File: config.mk
export PLATFORM = asap7
export DESIGN_NAME = parity_check_sched
export DESIGN_NICKNAME = d
export VERILOG_FILES = /design/src/rtl/parity_sched_defs.sv /design/src/rtl/parity5_core.sv /design/src/rtl/parity_check_sched.sv
export SDC_FILE = /design/constraint.sdc
export NUM_CORES = 1
export LEC_CHECK = 0
export BUFFER_PORTS_ARGS = -buffer_cell BUFx3_ASAP7_75t_R
export CAP_MARGIN = 20
export CORE_ASPECT_RATIO = 1.75
export CORE_MARGIN = 1
export CORE_UTILIZATION = 30
export CORNER = TC
export CTS_CLUSTER_SIZE = 16
export DETAILED_ROUTE_END_ITERATION = 12
export GPL_TIMING_DRIVEN = 0
export SLEW_MARGIN = 20
export SYNTH_ARGS = -nofsm -noshare
export SYNTH_HDL_FRONTEND = slang
export SYNTH_HIERARCHICAL = 1
export SYNTH_MINIMUM_KEEP_SIZE = 0
export SYNTH_SLANG_ARGS = --single-unit
File: constraint.sdc
# times in ps, capacitances in fF
create_clock -name clk -period 410 [get_ports clk]
set_input_delay 20.5 -clock clk [delete_from_list [all_inputs] [get_ports clk]]
set_output_delay 20.5 -clock clk [all_outputs]
set_load 5 [all_outputs]
File: src/rtl/parity_sched_defs.sv
// Shared definitions for the parity check scheduler: FSM encoding and frame width.
package parity_sched_defs;

  localparam int FRAME_W = 5;

  typedef enum logic [1:0] {
    IDLE  = 2'd0,
    CHECK = 2'd1,
    RESP  = 2'd2
  } state_e;

endpackage

File: src/rtl/parity5_core.sv
// Five-input parity core; out1 is high when the frame has odd weight.
module parity5_core (
  input  logic a,
  input  logic b,
  input  logic c,
  input  logic d,
  input  logic e,
  output logic out1
);

  assign out1 = a ^ b ^ c ^ d ^ e;

endmodule

File: src/rtl/parity_check_sched.sv
// Round-robin scheduler sharing one parity core among N_REQ requesters,
// returning a tagged response and keeping frame/error counters.
module parity_check_sched
  import parity_sched_defs::*;
#(
  parameter int N_REQ = 4,
  parameter int ID_W  = 2,
  parameter int CNT_W = 8
) (
  input  logic                     clk,
  input  logic                     rst,
  input  logic [N_REQ-1:0]         req_valid,
  input  logic [FRAME_W*N_REQ-1:0] req_data,
  output logic [N_REQ-1:0]         req_ready,
  output logic                     rsp_valid,
  input  logic                     rsp_ready,
  output logic [ID_W-1:0]          rsp_id,
  output logic [FRAME_W-1:0]       rsp_data,
  output logic                     rsp_err,
  output logic [CNT_W-1:0]         frame_cnt,
  output logic [CNT_W-1:0]         err_cnt,
  output logic                     busy
);

  localparam int               IW1     = ID_W + 1;
  localparam logic [IW1-1:0]   N_REQ_W = IW1'(N_REQ);
  localparam logic [ID_W-1:0]  LAST_ID = ID_W'(N_REQ - 1);
  localparam logic [ID_W-1:0]  ID_ONE  = ID_W'(1);
  localparam logic [ID_W-1:0]  ID_ZERO = {ID_W{1'b0}};
  localparam logic [CNT_W-1:0] CNT_ONE = CNT_W'(1);
  localparam logic [CNT_W-1:0] CNT_MAX = {CNT_W{1'b1}};

  // Returns {found, index} of the first valid requester at or after ptr, wrapping.
  function automatic logic [IW1-1:0] rr_pick(
    input logic [N_REQ-1:0] v,
    input logic [ID_W-1:0]  ptr
  );
    logic [IW1-1:0]  sum;
    logic [ID_W-1:0] idx;
    logic [ID_W-1:0] win;
    logic            found;
    found = 1'b0;
    win   = ID_ZERO;
    for (int i = 0; i < N_REQ; i++) begin
      sum   = {1'b0, ptr} + IW1'(i);
      idx   = (sum >= N_REQ_W) ? ID_W'(sum - N_REQ_W) : sum[ID_W-1:0];
      win   = (!found && v[idx]) ? idx : win;
      found = found | v[idx];
    end
    return {found, win};
  endfunction

  state_e           r_state;
  logic [ID_W-1:0]  r_rr_ptr;
  logic [ID_W-1:0]  r_cap_id;
  logic [FRAME_W-1:0] r_frame;
  logic             r_rsp_valid;
  logic [ID_W-1:0]  r_rsp_id;
  logic [FRAME_W-1:0] r_rsp_data;
  logic             r_rsp_err;
  logic [CNT_W-1:0] r_frame_cnt;
  logic [CNT_W-1:0] r_err_cnt;
  logic             r_busy;

  logic             w_found;
  logic [ID_W-1:0]  w_grant;
  logic [ID_W-1:0]  w_next_ptr;
  logic [FRAME_W-1:0] w_win_frame;
  logic [N_REQ-1:0] w_req_ready;
  logic             w_xfer;
  logic             w_parity;

  // Arbitration: winner selection, its frame, and the one-hot accept strobe.
  always_comb begin
    {w_found, w_grant} = rr_pick(req_valid, r_rr_ptr);
    w_win_frame = {FRAME_W{1'b0}};
    w_req_ready = {N_REQ{1'b0}};
    for (int i = 0; i < N_REQ; i++) begin
      w_win_frame = (w_grant == ID_W'(i)) ? req_data[i*FRAME_W +: FRAME_W] : w_win_frame;
    end
    if ((r_state == IDLE) && w_found) begin
      w_req_ready[w_grant] = 1'b1;
    end else begin
      w_req_ready = {N_REQ{1'b0}};
    end
  end

  assign w_xfer     = |(req_valid & w_req_ready);
  assign w_next_ptr = (w_grant == LAST_ID) ? ID_ZERO : (w_grant + ID_ONE);

  // Frame layout is {a,b,c,d,e} with a in the MSB.
  parity5_core u_core (
    .a    (r_frame[4]),
    .b    (r_frame[3]),
    .c    (r_frame[2]),
    .d    (r_frame[1]),
    .e    (r_frame[0]),
    .out1 (w_parity)
  );

  // Scheduler FSM: accept in IDLE, evaluate and count in CHECK, hold response in RESP.
  always_ff @(posedge clk) begin
    if (rst) begin
      r_state     <= IDLE;
      r_rr_ptr    <= ID_ZERO;
      r_cap_id    <= ID_ZERO;
      r_frame     <= {FRAME_W{1'b0}};
      r_rsp_valid <= 1'b0;
      r_rsp_id    <= ID_ZERO;
      r_rsp_data  <= {FRAME_W{1'b0}};
      r_rsp_err   <= 1'b0;
      r_frame_cnt <= {CNT_W{1'b0}};
      r_err_cnt   <= {CNT_W{1'b0}};
      r_busy      <= 1'b0;
    end else begin
      case (r_state)
        IDLE: begin
          if (w_xfer) begin
            r_frame  <= w_win_frame;
            r_cap_id <= w_grant;
            r_rr_ptr <= w_next_ptr;
            r_state  <= CHECK;
            r_busy   <= 1'b1;
          end
        end
        CHECK: begin
          r_rsp_err   <= w_parity;
          r_rsp_data  <= r_frame;
          r_rsp_id    <= r_cap_id;
          r_frame_cnt <= r_frame_cnt + CNT_ONE;
          if (w_parity && (r_err_cnt != CNT_MAX)) begin
            r_err_cnt <= r_err_cnt + CNT_ONE;
          end
          r_rsp_valid <= 1'b1;
          r_state     <= RESP;
        end
        RESP: begin
          if (r_rsp_valid && rsp_ready) begin
            r_rsp_valid <= 1'b0;
            r_state     <= IDLE;
            r_busy      <= 1'b0;
          end
        end
        default: begin
          r_rsp_valid <= 1'b0;
          r_state     <= IDLE;
          r_busy      <= 1'b0;
        end
      endcase
    end
  end

  assign req_ready = w_req_ready;
  assign rsp_valid = r_rsp_valid;
  assign rsp_id    = r_rsp_id;
  assign rsp_data  = r_rsp_data;
  assign rsp_err   = r_rsp_err;
  assign frame_cnt = r_frame_cnt;
  assign err_cnt   = r_err_cnt;
  assign busy      = r_busy;

endmodule
==> results.md, run 1 <==
* Fin Clk Skew at 2.58 ps
* Top cell type's share of synthesized area at 0.385
* CP endpoint kind: output pin
* Reg2Reg Launch Point: r_frame[2]
* Leading post-synthesis cells by cell area: DFFHQNx1 (38%), AND3x1 (11%), INVx1 (6.1%)
* DR vias at 2038
* Final Instance Area at 37.1 um^2
* M4 usage at 0.0240
* First-pass GRT wire length at 924 um
* Worst flop-to-flop path endpoint: err_cnt[4]
* Syn_nets at 254
* Layout cell share with drive strength beyond 1 at 0.397
* Initial DRC count at 42
* M3 GRT Util at 0.117
* Die height at 14.8 um
* Total wire length at 557 um
* FMAX at 2.94 GHz
* Setup WS post-layout at 69.7 ps
* DR WL/cell at 1.44 um
* Chip width at 9.31 um
* Rows at 47
* Normalized max-slew margin at 0.769
* Worst-margin pin slew at 74.0 ps
* Final core utilization at 0.404
* MaxCap Viol Count at 0
* CTS Buffer Depth at 2
* Main combinational cell family by area after synthesis: simple AND/OR/NAND/NOR gates
* Post-Syn Area at 28.0 um^2
* CTS tree: built
* Most used DFF post-synth: DFFHQNx1
* Fin. Hold Viols at 0
* Min cycle time layout at 340 ps
* Core area at 91.8 um^2
* Max Slew Vio Count at 0
* Fraction of the mapped netlist area in compound gates at 0.177
* Pre-CTS setup slack at 116 ps
* XOR/XNOR Fraction of Synth Area at 0.0593
* Status: complete, no violations
* Worst reg-to-reg path cell count at 8
* Post-route ant nets at 0
* Worst setup SP type: flop
* Avg Synthesized Cell Area at 0.124 um^2
* Leading area contributor after synthesis: DFFHQNx1
* First-pass DRT Iterations at 4
* Final TNS setup at 0 ps
* Vias in the first global route at 2107
* Critical Path Fanout Max at 10
* Final period util at 0.830
* WHS Path Cells at 3
* Critical Path Start: r_rr_ptr[1]
* Initial Util at 0.305
* Critical Path RT at 390 ps
* Residual DRC at 0
* Hold worst-path end: rsp_valid
* Finish-stage setup viols at 0
* Post-synthesis simple-gate area fraction at 0.291
* Largest net degree at the start of global routing at 13
* Placed cell areas at 35.7 um^2
* CTS clock-pin slew for the worst setup and hold paths at 22 ps
* PD cells at 9810 mW/mm^2
* PortBufs at 56
* Adder-cell area share of the yosys netlist at 0
* Full die area at 138 um^2
* Gr usage total at 0.0523
* Sequential-to-total area share from yosys stat at 0.385
* Kind of critical path: flop to output pin
* Static Leak at 34.0 nW
* CTS buffer count at 5
* H-tree levels at 2
* Number of synthesized register bits at 37
* CTS root buf: BUFx4
* CP arrival at 320 ps
* Skew-Pair Late Insertion Delay at 55 ps
* IO Count at 57
* Post-synth cell types at 29
* Reg2Reg Setup Slack at 114 ps
* Synth warnings at 33
* Synth async-reset ratio at 0
* Hpwl dp at 450 um
* Gr ovfl total at 0
* Via density at 5.28
* Routing usage on M2 at 0.0908
* GR peak layer: M3
* Setup bufs post-CTS at 0
* Hold path startpoint: rsp_ready
* Post-synthesis cell count at 227
* Diodes inserted at 0
* Hold WC Path Type: input pin to flop
* Overall Power at 0.000364 W
* GPL Wtd Cong at 0.533
* RSZ-0062 raised after global routing: no
* VDD IR max at 2.21 mV
* Nets at 318
* Clock Sinks at 37
* Area Growth Syn to Fin at 32.3%
==> worst max-delay path by stage <==
stage / to / slack (ps) / cells after the start
2_1_floorplan: err_cnt[4] / 126 / 8
3_3_place_gp: err_cnt[4] / 116 / 8
3_5_place_dp: err_cnt[4] / 116 / 8
4_1_cts: req_ready[3] / 71 / 6
5_1_grt: req_ready[3] / 57 / 6
6_report: req_ready[3] / 70 / 6
==> what timing repair did <==
action                                  in CTS  in global routing
hold buffers                                 1                  0
endpoints found under the setup margin       0                  0
endpoints found under the hold margin        1                  0
gates resized for setup                      0                  0
==> layer usage <==
metal  wire length, um  share of wire  up-vias
M1                   -              -      883
M2                 191           0.34     1042
M3                 291           0.52       86
M4                  50          0.090       27
M5                  23          0.041        0
M6                   0              0        0
M7                   0              0        -
==> cell families (layout without fill, tap and decap cells) <==
| family | count (synthesis) | count (layout) |
|---|---|---|
| buffers and inverters | 49 | 114 |
| flip-flops | 37 | 37 |
| AND/OR/NAND/NOR | 86 | 86 |
| XOR/XNOR | 10 | 10 |
| AO/OA/AOI/OAI | 45 | 45 |
==> where the power goes <==
group | switching, W | leakage (nW) | internal [W] | total (W)
clock network | 0.0000373 | 1.93 | 0.0000666 | 0.000104
logic | 0.0000661 | 23.8 | 0.0000603 | 0.000126
registers | 0.00000853 | 8.24 | 0.000125 | 0.000134
total | 0.000112 | 34.0 | 0.000252 | 0.000364
==> Yosys cell counts, types with 2 or more instances <==
cell	instances
OR2x2	2
AO22x1	5
AO21x1	12
BUFx2	9
OA211x2	11
NAND2x1	12
AND2x4	2
DFFHQNx1	37
OA21x2	8
AND2x2	7
OR3x1	4
XNOR2x1	4
OR4x1	8
NOR2x1	10
XNOR2x2	6
INVx1	39
AND3x1	34
OAI21x1	6
==> registers in the layout, indices dropped and copies added, names as in the netlist <==
| name | count |
|---|---|
| rsp_valid | 1 |
| busy | 1 |
| rsp_data | 5 |
| r_cap_id | 2 |
| r_state | 2 |
| err_cnt | 8 |
| frame_cnt | 8 |
| rsp_err | 1 |
| rsp_id | 2 |
| r_rr_ptr | 2 |
| r_frame | 5 |
==> placed cells by master (no fill, tap or decap) <==
master / synthesis / routed
NAND3x1: 1 / 1
BUFx24: 0 / 1
AO21x1: 12 / 12
DFFHQNx1: 37 / 37
OR5x2: 1 / 1
OR4x1: 8 / 8
NAND2x1: 12 / 12
OR2x2: 2 / 2
AOI221x1: 1 / 1
AO22x1: 5 / 5
NOR2x1: 10 / 10
OR5x1: 1 / 1
OA211x2: 11 / 11
OR3x1: 4 / 4
BUFx4: 0 / 5
AND3x1: 34 / 34
INVx1: 39 / 39
AND2x2: 7 / 7
XNOR2x1: 4 / 4
AOI21x1: 1 / 1
BUFx3: 1 / 57
BUFx2: 9 / 10
OA21x2: 8 / 8
NAND3x2: 1 / 1
OR4x2: 1 / 1
OAI21x1: 6 / 6
BUFx10: 0 / 2
OR3x2: 1 / 1
XNOR2x2: 6 / 6
AO221x1: 1 / 1
AND3x2: 1 / 1
AND2x4: 2 / 2
==> critical path, stage by stage, from the launching register on <==
cell and delay (ps):
DFFHQNx1 69, AND2x2 31, AO21x1 25, AOI221x1 35, BUFx2 47, AND3x1 30, BUFx3 24
==> stage by stage <==
stage	hold WS [ps]	instances
detailed placement	53.4	377
floorplan	33.8	227
global placement	53.4	377
CTS	5.41	386
global route	5.35	386
finish	6.67	386
==> final cells by class <==
cell class	count	area, um^2
timing repair buffer	57	4.97
clock buffer	8	1.36
multi-input combinational	141	14.8
tap	94	2.74
sequential	37	10.8
buffer	10	0.744
inverter	39	1.71
fill	510	54.7
(Power assumes the default switching activity.)
==> run 2, diff against run 1 <==
==> constraint.sdc (replaced) <==
# times in ps, capacitances in fF
create_clock -name clk -period 277 [get_ports clk]
set_input_delay 13.85 -clock clk [delete_from_list [all_inputs] [get_ports clk]]
set_output_delay 13.85 -clock clk [all_outputs]
set_load 5 [all_outputs]
==> run 2 against run 1 <==
Against the previous run: largest power group is now combinational cells; largest cell class unchanged; worst setup slack worse by 85 ps; the run now ends with negative setup slack unresolved; power up 40%; critical endpoint is now req_ready[2]; global-route usage rose by 0.18 points; first-iteration DRC count is 33% lower.
==> results.md, run 2 (same netlist as run 1, synthesis figures left out) <==
* CP max-delay cell: DFFHQNx1 (unchanged)
* Final period util at 1.06
* Max Slew Vio Count at 0 (unchanged)
* Commonest non-fill, non-tap cells in the layout: BUFx3 (77), INVx1 (39), DFFHQNx1 (37) (was BUFx3 (57), INVx1 (39), DFFHQNx1 (37))
* Area Growth Syn to Fin at 37.7% (was 32.3%)
* Rows at 47 (unchanged)
* DR WL/cell at 1.41 um (was 1.44 um)
* CP arrival at 279 ps (was 320 ps)
* FMAX at 3.42 GHz
* DR top layer: M5 (unchanged)
* Total wire length at 577 um (was 557 um)
* Clock Sinks at 37 (unchanged)
* Finish-stage setup viols at 11 (was 0)
* IO Count at 57 (unchanged)
* Post-route ant nets at 0 (unchanged)
* Status: complete, but fails checks (was complete, no violations)
* GPL Wtd Cong at 0.528 (was 0.533)
* Hpwl dp at 449 um (was 450 um)
* Hold WC Path Type: input pin to flop (unchanged)
* Worst setup SP type: flop (unchanged)
* Kind of critical path: flop to output pin (unchanged)
* First-pass GRT wire length at 955 um (was 924 um)
* Fin. Hold Viols at 0 (unchanged)
* Final hold slack at 16.2 ps (was 6.67 ps)
* Crit path cell chain: AND2x2 > OA21x2 > AO221x1 > BUFx6f > AND3x1 > BUFx3 (was AND2x2 > AO21x1 > AOI221x1 > BUFx2 > AND3x1 > BUFx3)
* Final Non-Filler Cells at 408 (was 386)
* Initial Util at 0.305 (unchanged)
* Placed Cells at 377 (unchanged)
* M4 wire length at 46 um (was 50 um)
* Pre-CTS setup slack at -11.3 ps (was 116 ps)
* Diodes inserted at 0 (unchanged)
* First-pass DRT Iterations at 3 (was 4)
* CTS clock-pin slew for the worst setup and hold paths at 22 ps (about the same)
* Fin Clk Skew at 2.92 ps (was 2.58 ps)
* H-tree levels at 2 (unchanged)
* Nets at 340 (was 318)
* Worst-margin pin slew at 70.8 ps (was 74.0 ps)
* CTS root buf: BUFx4 (unchanged)
* Full die area at 138 um^2 (unchanged)
* Initial DRC count at 28 (was 42)
* DR vias at 2156 (was 2038)
* Skew-Pair Late Insertion Delay at 55 ps (about the same)
* Static Leak at 36.4 nW (was 34.0 nW)
* Setup WS post-layout at -15.8 ps (was 69.7 ps)
* CP max stage delay at 67 ps (was 69 ps)
* CTS tree: built (unchanged)
* CTS buffer count at 5 (unchanged)
* Layout cell share with drive strength beyond 1 at 0.439 (was 0.397)
* WL M3 at 304 um (was 291 um)
* Placed cell areas at 35.7 um^2 (unchanged)
* Normalized max-slew margin at 0.779 (was 0.769)
* Die height at 14.8 um (unchanged)
* Via density at 5.28 (about the same)
* Critical Path RT at 263 ps (was 390 ps)
* Final Instance Area at 38.6 um^2 (was 37.1 um^2)
* Failing checks: negative setup slack
* VDD IR max at 2.96 mV (was 2.21 mV)
* Largest net degree at the start of global routing at 12 (was 13)
* DRT M2 WL at 203 um (was 191 um)
* PD cells at 13200 mW/mm^2 (was 9810 mW/mm^2)
* Residual DRC at 0 (unchanged)
* CP endpoint kind: output pin (unchanged)
* CTS Buffer Depth at 2 (unchanged)
* Chip width at 9.31 um (unchanged)
* Critical Path Fanout Max at 5 (was 10)
* Overall Power at 0.000511 W (was 0.000364 W)
* Min cycle time layout at 293 ps
* Gr usage total at 0.0541 (was 0.0523)
* RSZ-0062 raised after global routing: yes (was no)
* Core area at 91.8 um^2 (unchanged)
* Most common cell after layout, fill and taps aside: BUFx3 (unchanged)
* Gr ovfl total at 0 (unchanged)
* PortBufs at 56 (unchanged)
* Vias in the first global route at 2162 (was 2107)
* MaxCap Viol Count at 0 (unchanged)
## run 2: changes by cell type in the layout (fill, tap and decap cells not counted)
cell,delta
BUFx24,-1
BUFx4f,+2
INVx3,+1
BUFx6f,+2
BUFx3,+20
BUFx10,-2
## run 2: metal layers
| layer | up-vias | global-route usage |
|---|---|---|
| M1 | 926 | - |
| M2 | 1112 | 0.0961 |
| M3 | 89 | 0.121 |
| M4 | 29 | 0.0231 |
| M5 | 0 | 0.0221 |
| M6 | 0 | 0 |
| M7 | - | 0 |
## run 2: metrics by stage
| step | TNS (ps) | util |
|---|---|---|
| finish | -100 | 0.420 |
| global route | -214 | 0.420 |
| CTS | -126 | 0.416 |
| detailed placement | -97.8 | 0.389 |
| global placement | -80.2 | 0.389 |
| floorplan | 0 | - |
## run 2: worst paths after layout
| path | startpoint | end | slack, ps | depth (start not counted) |
|---|---|---|---|---|
| max | r_rr_ptr[1] | req_ready[2] | -16 | 6 |
| min | rst | r_frame[0] | 16 | 5 |
| max reg2reg | r_rr_ptr[1] | r_frame[0] | -7 | 8 |
| min reg2reg | busy | busy | 67 | 2 |
## run 2: final cells by class
| cell class | count | area, um^2 |
|---|---|---|
| buffer | 10 | 0.875 |
| clock buffer | 7 | 0.700 |
| clock inverter | 1 | 0.0729 |
| fill | 516 | 53.2 |
| inverter | 39 | 1.71 |
| multi-input combinational | 141 | 14.8 |
| sequential | 37 | 10.8 |
| tap | 94 | 2.74 |
| timing repair buffer | 79 | 6.93 |
## run 2: power breakdown
| part | switching [W] | internal, W |
|---|---|---|
| Combinational | 0.000106 | 0.000113 |
| Sequential | 0.0000102 | 0.000185 |
| Clock | 0.0000525 | 0.0000442 |
## run 2: worst max-delay path: cells and delay by family, from the launching register on
family                 cells  cell delay, ps
AO/OA/AOI/OAI              2              63
buffers and inverters      2              45
flip-flops                 1              67
AND/OR/NAND/NOR            2              46
## run 2: repair_timing
action | CTS | global route
setup endpoints to repair | 15 | 16
pin swaps | 5 | 3
hold buffers | 3 | 0
hold endpoints to repair | 2 | 0
cloned | 0 | 0
resized for setup | 5 | 2
setup buffers | 16 | 4
==> run 3, diff against run 2 <==
==> constraint.sdc (replaced) <==
# times in ps, capacitances in fF
create_clock -name clk -period 250 [get_ports clk]
set_input_delay 12.5 -clock clk [delete_from_list [all_inputs] [get_ports clk]]
set_output_delay 12.5 -clock clk [all_outputs]
set_load 5 [all_outputs]
==> run 3 against run 2 <==
Against the previous run: power rose by 9.3%; global-route usage hardly changed; sequential share of layout area is 0.095 points higher; utilization is 0.14 points lower; largest power group unchanged; final area is 0.34% lower; non-clock buffer count stayed put; critical path depth unchanged; the run still ends with negative setup slack unresolved; clock power is 5% higher.
==> results.md, run 3 (same netlist as run 1, synthesis figures left out) <==
* Status: complete, but fails checks (unchanged)
* Failing checks: negative setup slack (unchanged)
* Skew-Pair Late Insertion Delay at 55 ps (about the same)
* Area Growth Syn to Fin at 37.2% (was 37.7%)
* CTS root buf: BUFx4 (unchanged)
* WL M3 at 305 um (was 304 um)
* Static Leak at 36.3 nW (was 36.4 nW)
* Chip width at 9.31 um (unchanged)
* Initial DRC count at 42 (was 28)
* Placed cell areas at 35.7 um^2 (about the same)
* Worst-margin pin slew at 73.6 ps (was 70.8 ps)
* Most common cell after layout, fill and taps aside: BUFx3 (unchanged)
* CTS buffer count at 5 (unchanged)
* Hpwl dp at 450 um (was 449 um)
* RSZ-0062 raised after global routing: yes (unchanged)
* Sw power at 0.000182 W (was 0.000168 W)
* Final period util at 1.23
* Full die area at 138 um^2 (unchanged)
* First-pass DRT Iterations at 4 (was 3)
* Layout cell share with drive strength beyond 1 at 0.441 (was 0.439)
* Largest net degree at the start of global routing at 11 (was 12)
* CP endpoint kind: output pin (unchanged)
* Final TNS setup at -663 ps (was -100 ps)
* GPL Wtd Cong at 0.533 (was 0.528)
* DRT M2 WL at 205 um (was 203 um)
* Diodes inserted at 0 (unchanged)
* Nets at 340 (unchanged)
* Clock network power share at 0.182 (was 0.189)
* Crit path cell chain: AND2x2 > AO21x1 > AOI221x1 > BUFx3 > AND3x1 > BUFx3 (was AND2x2 > OA21x2 > AO221x1 > BUFx6f > AND3x1 > BUFx3)
* Die height at 14.8 um (unchanged)
* Critical Path RT at 238 ps (was 263 ps)
* Residual DRC at 0 (unchanged)
* Overall Power at 0.000559 W (was 0.000511 W)
* DR WL/cell at 1.43 um (was 1.41 um)
* Cell internal pwr at 0.000376 W (was 0.000343 W)
* Fin. Hold Viols at 0 (unchanged)
* PD cells at 14500 mW/mm^2 (was 13200 mW/mm^2)
* CTS clock-pin slew for the worst setup and hold paths at 21 ps (was 22 ps)
* Rows at 47 (unchanged)
* CP arrival at 295 ps (was 279 ps)
* Via density at 5.38 (was 5.28)
* Finish-stage setup viols at 22 (was 11)
* Vias in the first global route at 2186 (was 2162)
* Kind of critical path: flop to output pin (unchanged)
* Worst reg-to-reg path cell count at 8 (unchanged)
* CTS tree: built (unchanged)
* Normalized max-slew margin at 0.770 (was 0.779)
* FMAX at 3.26 GHz
* Layout fillers at 515 (was 516)
* MaxCap Viol Count at 0 (unchanged)
* Final hold slack at 14.4 ps (was 16.2 ps)
* Critical Path Fanout Max at 5 (unchanged)
* PortBufs at 56 (unchanged)
* CP max-delay cell: DFFHQNx1 (unchanged)
* Post-route ant nets at 0 (unchanged)
* Commonest non-fill, non-tap cells in the layout: BUFx3 (79), INVx1 (38), DFFHQNx1 (37) (was BUFx3 (77), INVx1 (39), DFFHQNx1 (37))
* Total wire length at 582 um (was 577 um)
* VDD IR max at 2.66 mV (was 2.96 mV)
* Reg2Reg Launch Point: r_rr_ptr[1] (unchanged)
* Reg2Reg Setup Slack at -46 ps (was -7 ps)
* Sequential Power Share at 0.388 (was 0.383)
* DR vias at 2189 (was 2156)
* Sw Share at 0.327 (was 0.329)
* Fin Clk Skew at 2.80 ps (was 2.92 ps)
* Worst setup SP type: flop (unchanged)
* DR top layer: M5 (unchanged)
* Setup WS post-layout at -57.2 ps (was -15.8 ps)
* First-pass GRT wire length at 966 um (was 955 um)
* Initial Util at 0.305 (unchanged)
* CTS Buffer Depth at 2 (unchanged)
* Clock Sinks at 37 (unchanged)
* Hold WC Path Type: input pin to flop (unchanged)
* H-tree levels at 2 (unchanged)
* Final core utilization at 0.419 (was 0.420)
* M4 wire length at 44 um (was 46 um)
* WHS Path Cells at 4 (was 5)
* CP max stage delay at 67 ps (about the same)
* Gate power share at 0.430 (was 0.428)
* Final Instance Area at 38.5 um^2 (was 38.6 um^2)
* Gr ovfl total at 0 (unchanged)
* Gr usage total at 0.0546 (was 0.0541)
* Core area at 91.8 um^2 (unchanged)
* Hold worst-path end: rsp_valid (was r_frame[0])
* Hold path startpoint: rsp_ready (was rst)
* Max Slew Vio Count at 0 (unchanged)
* Worst flop-to-flop path endpoint: r_frame[0] (unchanged)
* Min cycle time layout at 307 ps
* Most Frequent Cell on Critical Path: BUFx3
* IO Count at 57 (unchanged)
-- run 3: cell types whose count changed in the layout (fill, tap and decap cells not counted), sizes merged --
cell / before / now
INV: 40 / 39
-- run 3: area by class of cell --
class	count	area [um^2]	area share
tap	94	2.74	0.0712
inverter	39	1.74	0.0451
buffer	10	0.846	0.0220
sequential	37	10.8	0.280
multi-input combinational	141	14.8	0.385
timing repair buffer	79	6.87	0.178
clock buffer	7	0.700	0.0182
-- run 3: per-layer routing --
metal	GRT usage	vias up
M6	0	0
M3	0.119	109
M4	0.0201	32
M5	0.0240	0
M1	-	926
M2	0.101	1122
M7	0	-
-- run 3: metrics by stage --
stage / worst slack, ps / instances
2_1_floorplan: -25.6 / 227
3_3_place_gp: -38.0 / 377
3_5_place_dp: -38.8 / 377
4_1_cts: -57.7 / 405
5_1_grt: -68.0 / 407
6_report: -57.2 / 407
-- run 3: power groups by stage --
stage / sequential [W] / combinational, W / clock (W)
floorplan: 0.000225 / 0.000165 / 0
global placement: 0.000227 / 0.000208 / 0
detailed placement: 0.000227 / 0.000209 / 0
CTS: 0.000217 / 0.000240 / 0.000105
global route: 0.000218 / 0.000252 / 0.000109
finish: 0.000217 / 0.000240 / 0.000102
-- run 3: timing repair --
item                                   CTS  global route
setup endpoints to repair               23            24
endpoints found under the hold margin    2             0
pin swaps                               12             7
resized for setup                        4             0
hold buffers                             3             0
setup buffers                           18             3
-- run 3: how the worst max path moves through the flow --
stage	end	from	cells after the start	slack, ps
6_report	req_ready[3]	r_rr_ptr[1]	6	-57
5_1_grt	req_ready[1]	r_rr_ptr[1]	6	-68
4_1_cts	req_ready[3]	r_rr_ptr[1]	6	-58
3_5_place_dp	err_cnt[6]	r_frame[3]	8	-39
3_3_place_gp	err_cnt[6]	r_frame[3]	8	-38
2_1_floorplan	err_cnt[4]	err_cnt[3]	6	-26
-- run 3: critical path: cells and delay by family (launching register included) --
kind	cells	cell delay, ps
compound gates	2	59
buf+inv	2	56
flops	1	67
simple gates	2	55
